**src/rtl/mbist_march_ctrl.sv**
```systemverilog
// March C- MBIST controller for a 64x8 single-port SRAM with first-failure capture.
// Define MBIST_STOP_ON_FAIL_EN to end the test at the first mismatch.
module mbist_march_ctrl #(
  parameter int                ADDR_W = 6,
  parameter int                DATA_W = 8,
  parameter logic [DATA_W-1:0] BG     = '0,
  parameter int                ERR_W  = 8
) (
  input  logic              clk,
  input  logic              rst,
  input  logic              start,
  output logic [ADDR_W-1:0] ramaddr,
  output logic [DATA_W-1:0] ramin,
  output logic              rwbar,
  output logic              cs,
  input  logic [DATA_W-1:0] ramout,
  output logic              busy,
  output logic              done,
  output logic              fail,
  output logic [ADDR_W-1:0] fail_addr,
  output logic [DATA_W-1:0] fail_data,
  output logic [2:0]        fail_elem,
  output logic [ERR_W-1:0]  err_count
);

`ifdef MBIST_STOP_ON_FAIL_EN
  localparam bit STOP_ON_FAIL = 1'b1;
`else
  localparam bit STOP_ON_FAIL = 1'b0;
`endif

  localparam logic [1:0] S_IDLE = 2'd0;
  localparam logic [1:0] S_LOAD = 2'd1;
  localparam logic [1:0] S_OP   = 2'd2;
  localparam logic [1:0] S_DONE = 2'd3;

  localparam logic [2:0]        E_LAST = 3'd5;
  localparam logic [ADDR_W-1:0] A_MAX  = {ADDR_W{1'b1}};

  logic [1:0] state, n_state;
  logic [2:0] elem, n_elem;
  logic       op, n_op;     // 0 = first op of element, 1 = second (E1..E4 only)
  logic       cap, n_cap;   // read CAPTURE sub-phase
  logic [ADDR_W-1:0] n_addr;

  logic is_desc, two_op, is_wr, last_op, last_addr, mismatch, n_wr;
  logic [DATA_W-1:0] rd_exp;

  function automatic logic elem_desc(input logic [2:0] e);
    return (e == 3'd3) || (e == 3'd4);
  endfunction

  function automatic logic elem_two_op(input logic [2:0] e);
    return (e >= 3'd1) && (e <= 3'd4);
  endfunction

  function automatic logic elem_wr(input logic [2:0] e, input logic o);
    return (e == 3'd0) || (elem_two_op(e) && o);
  endfunction

  // E1/E3 write the "1" background, E0/E2/E4 write "0"
  function automatic logic [DATA_W-1:0] wr_pat(input logic [2:0] e);
    return ((e == 3'd1) || (e == 3'd3)) ? ~BG : BG;
  endfunction

  always_comb begin
    is_desc   = elem_desc(elem);
    two_op    = elem_two_op(elem);
    is_wr     = elem_wr(elem, op);
    last_op   = two_op ? op : 1'b1;
    last_addr = is_desc ? (ramaddr == '0) : (ramaddr == A_MAX);
    rd_exp    = ((elem == 3'd2) || (elem == 3'd4)) ? ~BG : BG;
    mismatch  = (state == S_OP) && cap && (ramout != rd_exp);
  end

  always_comb begin
    n_state = state;
    n_elem  = elem;
    n_addr  = ramaddr;
    n_op    = op;
    n_cap   = 1'b0;
    case (state)
      S_IDLE, S_DONE: if (start) n_state = S_LOAD;
      S_LOAD: begin
        n_state = S_OP;
        n_elem  = '0;
        n_addr  = '0;
        n_op    = 1'b0;
      end
      S_OP: begin
        if (!is_wr && !cap) begin
          n_cap = 1'b1;
        end else if (!last_op) begin
          n_op = 1'b1;
        end else begin
          n_op = 1'b0;
          if (!last_addr) begin
            n_addr = is_desc ? ramaddr - 1'b1 : ramaddr + 1'b1;
          end else if (elem == E_LAST) begin
            n_state = S_DONE;
          end else begin
            n_elem = elem + 3'd1;
            n_addr = elem_desc(elem + 3'd1) ? A_MAX : '0;
          end
        end
        if (STOP_ON_FAIL && mismatch) n_state = S_DONE;
      end
      default: n_state = S_IDLE;
    endcase
    n_wr = (n_state == S_OP) && elem_wr(n_elem, n_op);
  end

  // SRAM strobes are registered from the next-cycle operation
  always_ff @(posedge clk or posedge rst) begin
    if (rst) begin
      state     <= S_IDLE;
      elem      <= '0;
      op        <= 1'b0;
      cap       <= 1'b0;
      ramaddr   <= '0;
      ramin     <= '0;
      rwbar     <= 1'b1;
      cs        <= 1'b0;
      busy      <= 1'b0;
      done      <= 1'b0;
      fail      <= 1'b0;
      fail_addr <= '0;
      fail_data <= '0;
      fail_elem <= '0;
      err_count <= '0;
    end else begin
      state   <= n_state;
      elem    <= n_elem;
      op      <= n_op;
      cap     <= n_cap;
      ramaddr <= n_addr;
      cs      <= (n_state == S_OP);
      rwbar   <= !n_wr;
      ramin   <= n_wr ? wr_pat(n_elem) : '0;
      busy    <= (n_state == S_LOAD) || (n_state == S_OP);
      done    <= (n_state == S_DONE);
      if (n_state == S_LOAD) begin
        fail      <= 1'b0;
        fail_addr <= '0;
        fail_data <= '0;
        fail_elem <= '0;
        err_count <= '0;
      end else if (mismatch) begin
        if (err_count != {ERR_W{1'b1}}) err_count <= err_count + 1'b1;
        if (!fail) begin
          fail      <= 1'b1;
          fail_addr <= ramaddr;
          fail_data <= ramout;
          fail_elem <= elem;
        end
      end
    end
  end

endmodule

```
**config.mk**
```make
export PLATFORM = asap7
export DESIGN_NAME = mbist_march_ctrl
export DESIGN_NICKNAME = d
export VERILOG_FILES = /design/src/rtl/mbist_march_ctrl.sv
export SDC_FILE = /design/constraint.sdc
export NUM_CORES = 1
export LEC_CHECK = 0
export BUFFER_PORTS_ARGS = -buffer_cell BUFx3_ASAP7_75t_R
export CORE_UTILIZATION = 46
export CORNER = TC
export CTS_CLUSTER_DIAMETER = 50
export CTS_CLUSTER_SIZE = 20
export DETAILED_ROUTE_END_ITERATION = 6
export PLACE_DENSITY_LB_ADDON = 0.2
export RECOVER_POWER = 50
export SLEW_MARGIN = 20
export SYNTH_ARGS = -nofsm -noshare
export SYNTH_HDL_FRONTEND = slang
export SYNTH_SLANG_ARGS = --single-unit
```
**constraint.sdc**
```tcl
# times in ps, capacitances in fF
create_clock -name clk -period 843 [get_ports clk]
set_input_delay 84.3 -clock clk [delete_from_list [all_inputs] [get_ports clk]]
set_output_delay 84.3 -clock clk [all_outputs]
set_load 2 [all_outputs]
```
==> reports/qor.yml, run 1 <==
status: "finished, violations left"
violations: "slew limit"
dieHeight_um: 11.14
postCtsSetupRepairBufs: 0
grt-ovfl-total: 0
cp-endpoint: "fail_addr[2]$_DFFE_PP0P_"
worstSkewPairLatency_ps: 55
multi_input_area_sq_um: 17.54
drive_above_1_share_pct: 34.28
crit_slowest_cell: "DFFASRHQNx1"
worst_pin_slew_ps: 382.7
max_stage_delay_ps: 101
hold_depth: 2
synth_area_leaders: "DFFASRHQNx1 43%, OA211x2 6.1%, INVx1 5.6%"
synth_seq_cells: 44
clkSinkCount: 44
tritoncts: "done"
cts.reportedPaths.clkPinSlew_ps: 40
rsz0062_at_grt: "no"
post_synth.cell_area_avg_sq_um: 0.1430
p_seq_share_pct: 51.8
maxSlewHeadroom_pct: -19.60
synthTopCellsByCount: "49 x INVx1, 44 x DFFASRHQNx1, 23 x NAND2x1, 20 x OA211x2, 11 x BUFx2"
io_buffers: 54
n_antenna_cell: 0
p_sw_w: 0.00002509
fin_util_pct: 56.08
cts_root_buffer: "BUFx2"
async_flop_share_pct: 100.0
pin_count: 55
ant_nets: 0
firstDrtPassIters: 2
start_util_pct: 47.58
path_cells: "XOR2x2 -> AOI211x1 -> OR4x1 -> OR2x2 -> NAND2x1 -> OA211x2"
row_count: 33
p_int_w: 0.00005564
peakVddDrop_v: 0.0006319
hold_viol: 0
first_global_vias: 2459
path_max_fanout: 34
end_kind: "register"
regArea_sq_um: 16.68
die_w_um: 11.14
max_freq_mhz: 2493
min_period_ps: 401.0
cts_made_buffers: 5
routedWlPerCell_um: 1.663
power_density_nw_per_um2: 1782
rr_endpoint: "fail_addr[2]$_DFFE_PP0P_"
ys_seq_area_share_pct: 43.37
groute.usage.overall_pct: 6.924
finalSetupViolations: 0
grt_pass1_wl_mm: 1.150
final_nets: 364
fillers: 467
ys_types: 42
dpl_cell_area_sq_um: 44.95
routed_wl_um: 697
r2r_start: "elem[1]$_DFF_PP0_"
synth_most_common_cell: "INVx1"
synthCells: 269
num_vias: 2652
worstPathRequired_ps: 881
crit_buf_inv: 0
htree_levels: 2
critPathKind: "register to register"
r2r_slack_ps: 442
setup_tns_ps: 0
rr_worst_depth: 6
hp-class: "input port to register"
skew_ps: 5.184
viasPerCell: 6.329
syn_area_sq_um: 38.46
die_area_sq_um: 124.2
cpLargestDelayFamily: "simple AND/OR/NAND/NOR gates"
comb_power_share_pct: 8.6
switching_share_pct: 31.07
cts_resized: 0
grt_max_degree: 45
yosys_warnings: 1
place_hpwl_um: 511.9
pwr-share-clk_pct: 39.6
min_period_over_period_pct: 47.57
synth-main-ff-cell: "DFFASRHQNx1"
critPathLaunchType: "register"
arrival_ps: 439
gp_congestion: 0.5173
cellLeakagePower_nw: 38.27
holdBufCountCts: 0
core_region_area_sq_um: 80.83
path_depth: 6
synth_top_area_share_pct: 43.37
syn_to_final_growth_pct: 17.85
stdcell_area_sq_um: 45.33
slew_violations: 45
drv_cap: 0
initialDrtViolationCount: 91
cts_buffer_depth: 2
synth_top_cell_by_area: "DFFASRHQNx1"
cp-startpoint: "elem[1]$_DFF_PP0_"
remaining_drc_errors: 0
==> worst min-delay path by stage <==
| stage | from | to | slack, ps |
|---|---|---|---|
| finish | start | state[1]$_DFF_PP0_ | 40 |
| global route | start | state[1]$_DFF_PP0_ | 37 |
| CTS | start | state[1]$_DFF_PP0_ | 38 |
| detailed placement | fail$_DFFE_PP0P_ | fail$_DFFE_PP0P_ | 58 |
| global placement | fail$_DFFE_PP0P_ | fail$_DFFE_PP0P_ | 58 |
| floorplan | fail$_DFFE_PP0P_ | fail$_DFFE_PP0P_ | 56 |
==> placed cells by master (no fill, tap or decap), drive strengths merged, types with 2 or more instances in the layout <==
| cell | count |
|---|---|
| BUF | 61 |
| INV | 50 |
| DFFASRHQN | 44 |
| TIEHI | 44 |
| NAND2 | 24 |
| OA211 | 20 |
| AND2 | 9 |
| AND4 | 9 |
| NOR2 | 8 |
| AND3 | 7 |
| OR3 | 7 |
| AO21 | 7 |
| OR4 | 6 |
| OAI21 | 6 |
| AO22 | 6 |
| XNOR2 | 6 |
| AOI21 | 5 |
| AOI211 | 4 |
| OR2 | 4 |
| AO32 | 4 |
| OA21 | 4 |
| NOR3 | 3 |
| XOR2 | 2 |
| OA22 | 2 |
| AO211 | 2 |
| OA31 | 2 |
==> per-stage QoR <==
stage                     hold WS [ps]  setup slack [ps]  cells  total power, W
final                            39.93             442.0    419      0.00008077
after detailed placement         58.34             451.0    411      0.00005058
after CTS                        37.67             446.6    419      0.00008190
after global routing             37.04             428.1    419      0.00008347
after floorplan                  56.22             495.9    312      0.00004764
after global placement           58.00             455.6    411      0.00005054
==> metal layers <==
layer / track usage, % / share of wire [%] / vias up / routed length [um]
M1: - / - / 1020 / -
M7: 0 / 0 / - / 0
M6: 0 / 0 / 0 / 0
M2: 16.53 / 41 / 1464 / 284
M5: 1.934 / 3.4 / 0 / 24
M3: 13.43 / 47 / 131 / 331
M4: 1.960 / 8.2 / 37 / 57
==> cells by family (layout without fill, tap and decap cells) <==
family | Yosys count | after routing | synth area share [%]
and+or+nand+nor | 79 | 79 | 19.94
buffers and inverters | 70 | 111 | 10.92
AOI/OAI and AO/OA | 65 | 65 | 21.42
DFF | 44 | 44 | 43.37
xor gates and xnor gates | 8 | 8 | 3.336
adders and majority gates | 2 | 2 | 0.9098
other | 1 | 44 | 0.1137
==> sequential cells by signal, indices dropped and copies added, names as in the netlist, 2 cells and up <==
| name | flops |
|---|---|
| fail_addr | 6 |
| fail_data | 8 |
| err_count | 8 |
| ramaddr | 6 |
| fail_elem | 3 |
| state | 2 |
| elem | 3 |
==> power by group through the flow <==
stage          combinational (W)  sequential, W   clock, W
3_3_place_gp          0.00000719      0.0000433          0
3_5_place_dp          0.00000723      0.0000433          0
6_report              0.00000693      0.0000418  0.0000320
5_1_grt               0.00000747      0.0000419  0.0000341
2_1_floorplan         0.00000433      0.0000433          0
4_1_cts               0.00000725      0.0000418  0.0000329
==> area by class of cell <==
class	count	area share [%]
multi-input cells	154	38.69
flip-flops and latches	44	36.80
repair buffers	54	9.746
inverters	49	4.728
well taps	66	4.246
tie cells	44	4.246
clock buffers	7	1.351
clock inverters	1	0.1930
Note: power is estimated with default switching activity, not from simulation.
==> run 2: changes to the inputs <==
Settings changed: ABC_AREA set to 1.
Clock period 843 ps to 345 ps, I/O delays scaled along.
==> run 2 against run 1 <==
  * The flow now finishes without violations
  * Total power grew to 2.5 times the previous value
  * Hold slack got worse by 33 ps
  * Clock skew increased by 2.7 ps
  * Die area increased by 5.3%
  * Synthesized cell count increased by 16%
  * Non-clock buffer count up 27
  * Critical path type unchanged
  * Critical endpoint is now fail_data[4]$_DFFE_PP0P_
  * Largest cell class unchanged
==> reports/qor.yml, run 2 <==
stdcell_area_sq_um: 50.81
grt_busiest_layer: "M2"
synth_area_leaders: "DFFASRHQNx1 41%, NAND2x1 12%, OAI21x1 8.8%"
stdcell_count: 495
die_area_sq_um: 130.8
dp_cells: 475
cts.reportedPaths.clkPinSlew_ps: 51
use_m3_pct: 15.17
cts_buffer_depth: 2
gr-usage-m2_pct: 16.73
status: "completed"
tritoncts: "done"
ys_types: 34
path_cells: "BUFx3 -> NAND2x1 -> NOR2x1 -> NOR2x2 -> NAND2x1 -> AOI21x1 -> AOI21x1 -> INVx3 -> AO21x1 -> BUFx6f -> OAI21x1"
htree_levels: 2
critPathLaunchType: "register"
crit_slowest_cell: "DFFASRHQNx1"
remaining_drc_errors: 0
fin_util_pct: 58.91
place_hpwl_um: 606
dieHeight_um: 11.44
routed_wl_um: 771
final_common_cell: "INVx1"
cts_made_buffers: 5
clkSinkCount: 44
min_period_over_period_pct: 96.71
end_kind: "register"
skew_ps: 7.877
syn_area_sq_um: 40.97
row_count: 34
total_power_w: 0.0002031
rsz0062_at_grt: "no"
ant_nets: 0
critPathKind: "register to register"
regArea_sq_um: 16.68
max_stage_delay_ps: 64
ys_seq_area_share_pct: 40.71
io_buffers: 54
min_period_ps: 333.6
synth_top_area_share_pct: 40.71
viasPerCell: 5.752
pin_count: 55
finalSetupViolations: 0
grt_max_degree: 25
multi_input_area_sq_um: 19.84
groute.usage.overall_pct: 7.471
setup_tns_ps: 0
synthTopCellsByCount: "57 x INVx1, 54 x NAND2x1, 44 x DFFASRHQNx1, 31 x OAI21x1, 25 x NOR2x1"
drive_above_1_share_pct: 29.04
die_w_um: 11.44
hold_viol: 0
yosys_warnings: 1
worstSkewPairLatency_ps: 60
drv_cap: 0
grt_pass1_wl_mm: 1.301
path_max_fanout: 17
hp-class: "input port to register"
grt-ovfl-total: 0
cellLeakagePower_nw: 50.56
post_synth.cell_area_avg_sq_um: 0.1317
arrival_ps: 373
first_global_vias: 2790
dpl_cell_area_sq_um: 49.38
initialDrtViolationCount: 96
maxSlewHeadroom_pct: 43.72
worst_pin_slew_ps: 180.1
synth_most_common_cell: "INVx1"
power_density_nw_per_um2: 3996
layout_common_cells: "57 x INVx1, 54 x NAND2x1, 54 x BUFx3"
synth-main-ff-cell: "DFFASRHQNx1"
num_vias: 2847
firstDrtPassIters: 4
core_region_area_sq_um: 86.26
peakVddDrop_v: 0.001997
synth_seq_cells: 44
cts_root_buffer: "BUFx2"
async_flop_share_pct: 100.0
synth_top_cell_by_area: "DFFASRHQNx1"
grtUsagem4_pct: 2.194
slew_violations: 0
fillers: 485
worstPathRequired_ps: 384
top_regs: "err_count (8), fail_data (8)"
routedWlPerCell_um: 1.558
n_antenna_cell: 0
max_freq_mhz: 2997
final_nets: 438
synthCells: 311
start_util_pct: 47.50
syn_to_final_growth_pct: 24.02
gp_congestion: 0.5104
==> run 2: cell count changes after synthesis, sizes merged, moves of 7 or more <==
cell,previous run,this run
INV,49,61
AOI21,5,12
NOR2,8,27
NAND2,24,57
OA211,20,2
OAI21,6,31
==> run 2: what timing repair did <==
action                     in CTS  in global routing
gates resized for setup         0                  1
setup buffers                   0                  2
hold buffers                   10                  0
setup endpoints to repair       0                 22
hold endpoints to repair       28                  0
==> run 2: cells by family after synthesis <==
family | count (synthesis) | synth area share, %
AND/OR/NAND/NOR | 119 | 27.86
buffers and inverters | 77 | 10.75
AO/OA/AOI/OAI | 60 | 16.62
flip-flops | 44 | 40.71
XOR/XNOR | 8 | 3.132
adder cells (fa/ha/maj) | 2 | 0.8185
other | 1 | 0.1068
==> run 2: metrics by stage <==
stage | hold slack [ps] | setup slack (ps)
2_1_floorplan | 41.71 | 16.04
3_3_place_gp | 56.75 | 17.98
3_5_place_dp | 56.40 | 14.75
4_1_cts | 5.434 | 6.838
5_1_grt | 4.268 | 0.7641
6_report | 6.772 | 11.36
==> run 2: worst paths after layout <==
| path | start | end | slack (ps) | cells past startpoint |
|---|---|---|---|---|
| worst max-delay path | elem[1]$_DFF_PP0_ | fail_data[4]$_DFFE_PP0P_ | 11 | 11 |
| worst min-delay path | ramout[6] | fail_data[6]$_DFFE_PP0P_ | 7 | 4 |
| worst max register to register | elem[1]$_DFF_PP0_ | fail_data[4]$_DFFE_PP0P_ | 11 | 11 |
| worst min register to register | fail_data[1]$_DFFE_PP0P_ | fail_data[1]$_DFFE_PP0P_ | 54 | 1 |
| max in group asynchronous | rst | ramaddr[0]$_DFFE_PP0P_ | 172 | 5 |
| min in group asynchronous | rst | state[0]$_DFF_PP0_ | 44 | 4 |
==> run 2: per-layer routing <==
layer	share of wire [%]	wire, um
M6	0	0
M3	51	390
M4	6.6	51
M7	0	0
M2	38	295
M5	4.3	33
==> run 2: final cells by class <==
| class | instances | area share [%] |
|---|---|---|
| well taps | 68 | 3.902 |
| multi-input cells | 189 | 39.05 |
| repair buffers | 81 | 13.69 |
| clock buffers | 5 | 0.7174 |
| clock inverters | 3 | 0.5452 |
| inverters | 61 | 5.481 |
| flip-flops and latches | 44 | 32.83 |
| tie cells | 44 | 3.788 |
==> run 2: worst max-delay path, delay by kind of cell, from the launching register on <==
| family | cells | cell delay (ps) |
|---|---|---|
| buffers and inverters | 3 | 68 |
| DFF | 1 | 64 |
| AOI/OAI and AO/OA | 4 | 89 |
| and+or+nand+nor | 4 | 82 |
==> run 2: power breakdown <==
| part | switching [W] | internal (W) |
|---|---|---|
| clock | 0.0000578 | 0.0000198 |
| combinational | 0.00000876 | 0.00000402 |
| sequential | 0 | 0.000113 |
| total | 0.0000666 | 0.000136 |
==> run 3: changes to the inputs <==
Settings changed: CORE_UTILIZATION 46 to 51.
==> run 3 against run 2 <==
  * Flip-flop and latch count is the same
  * Clock skew shrank 2.1 ps
  * Critical path depth stayed put
  * Die area shrank 8.1%
  * Global-route usage up 0.46 points
  * Routed wire length decreased by 2.2%
  * First-iteration DRC count decreased by 39%
  * Cell area down 0.52%
==> reports/qor.yml, run 3 (synthesis gave the netlist of run 2 again) <==
stdcell_count: 490
n_antenna_cell: 0
critPathLaunchType: "register"
end_kind: "register"
first_global_vias: 2843
drt-m2-wl_um: 282
status: "completed"
syn_to_final_growth_pct: 23.38
initialDrtViolationCount: 59
start_util_pct: 53.22
groute.usage.overall_pct: 7.933
cellLeakagePower_nw: 50.19
fillers: 463
drv_cap: 0
cts_root_buffer: "BUFx2"
grt_pass1_wl_mm: 1.259
power_density_nw_per_um2: 3964
skew_ps: 5.781
io_buffers: 54
critPathKind: "register to register"
worst_pin_slew_ps: 266.5
place_hpwl_um: 601.8
gp_congestion: 0.5511
routedWlPerCell_um: 1.539
min_period_over_period_pct: 95.55
drive_above_1_share_pct: 29.11
cts_made_buffers: 5
layout_common_cells: "58 x BUFx3, 57 x INVx1, 53 x NAND2x1"
num_vias: 2898
cts_buffer_depth: 2
pin_count: 55
wl_m4_um: 53
final_nets: 437
worstSkewPairLatency_ps: 57
grt-ovfl-total: 0
maxSlewHeadroom_pct: 16.72
final_common_cell: "BUFx3"
htree_levels: 2
grt_max_degree: 32
max_freq_mhz: 3033
slew_violations: 0
core_region_area_sq_um: 76.98
ant_nets: 0
dieHeight_um: 10.96
firstDrtPassIters: 2
tritoncts: "done"
rsz0062_at_grt: "no"
min_period_ps: 329.7
finalSetupViolations: 0
route.m3.wl_um: 390
setup_tns_ps: 0
clkSinkCount: 44
die_area_sq_um: 120.2
r2r_slack_ps: 15
top_regs: "err_count (8), fail_data (8)"
routed_wl_um: 754
worstPathRequired_ps: 386
peakVddDrop_v: 0.001568
arrival_ps: 370
hp-class: "input port to register"
die_w_um: 10.96
dp_cells: 471
row_count: 32
remaining_drc_errors: 0
viasPerCell: 5.914
cts.reportedPaths.clkPinSlew_ps: 47
path_max_fanout: 6
hold_viol: 0
[run 3: cell count changes in the layout (fill, tap and decap cells not counted)]
cell     change
BUFx4f       -1
BUFx3        +4
NAND2x2      +1
NAND2x1      -1
BUFx2        -2
BUFx6f       -2
[run 3: final timing paths]
kind	startpoint	to	cells after the start
max in group asynchronous	rst	elem[0]$_DFF_PP0_	4
worst max-delay path	elem[2]$_DFF_PP0_	ramaddr[4]$_DFFE_PP0P_	11
min in group asynchronous	rst	fail_data[5]$_DFFE_PP0P_	3
worst min register to register	fail_data[6]$_DFFE_PP0P_	fail_data[6]$_DFFE_PP0P_	1
worst min-delay path	ramout[4]	fail_data[4]$_DFFE_PP0P_	4
worst max register to register	elem[2]$_DFF_PP0_	ramaddr[4]$_DFFE_PP0P_	11
[run 3: through the flow]
stage                     cell area [sq um]  setup slack [ps]  utilization (%)  hold WS (ps)  total power, W
final                                 50.55             15.34            65.66         5.040       0.0002004
after global routing                  50.55             3.543            65.66         3.786       0.0002066
after CTS                             50.51             4.835            65.61         4.646       0.0002019
after detailed placement              49.21             8.642            63.92         56.99       0.0001281
after global placement                49.21             16.75            63.92         56.66       0.0001281
after floorplan                       42.85             16.04                -         41.71       0.0001235
[run 3: worst max-delay path, cell delays in order (launching register included)]
cell and delay [ps]:
DFFASRHQNx1 90, BUFx3 31, NAND2x1 18, NAND2x2 16, BUFx3 30, FAx1 24
INVx1 19, NAND2x1 21, OAI22x1 18, OAI21x1 16, OAI21x1 12, NAND2x1 14
[run 3: repair_timing]
action | 4_1_cts | 5_1_grt
hold buffers | 9 | 0
setup buffers | 0 | 2
resized for setup | 0 | 1
hold endpoints to repair | 27 | 0
endpoints found under the setup margin | 0 | 23
[run 3: report_power, final]
group          internal, W  switching, W
clock            0.0000197     0.0000553
combinational   0.00000388    0.00000870
sequential        0.000113             0
[run 3: final cells by class]
class	count	area, sq um	area share, %
inverter	61	2.785	5.509
tie	44	1.925	3.807
tap	64	1.866	3.692
timing repair buffer	80	6.751	13.35
clock inverter	3	0.2770	0.5480
sequential	44	16.68	33.00
multi-input combinational	189	19.90	39.37
clock buffer	5	0.3645	0.7211
[run 3: routing by layer]
layer | vias to the layer above | global-route usage, % | part of all wire, %
M2 | 1594 | 17.17 | 37
M4 | 37 | 2.227 | 7.0
M5 | 0 | 2.415 | 3.7
M3 | 137 | 16.72 | 52
M6 | 0 | 0 | 0
M7 | - | 0 | 0
M1 | 1130 | - | -
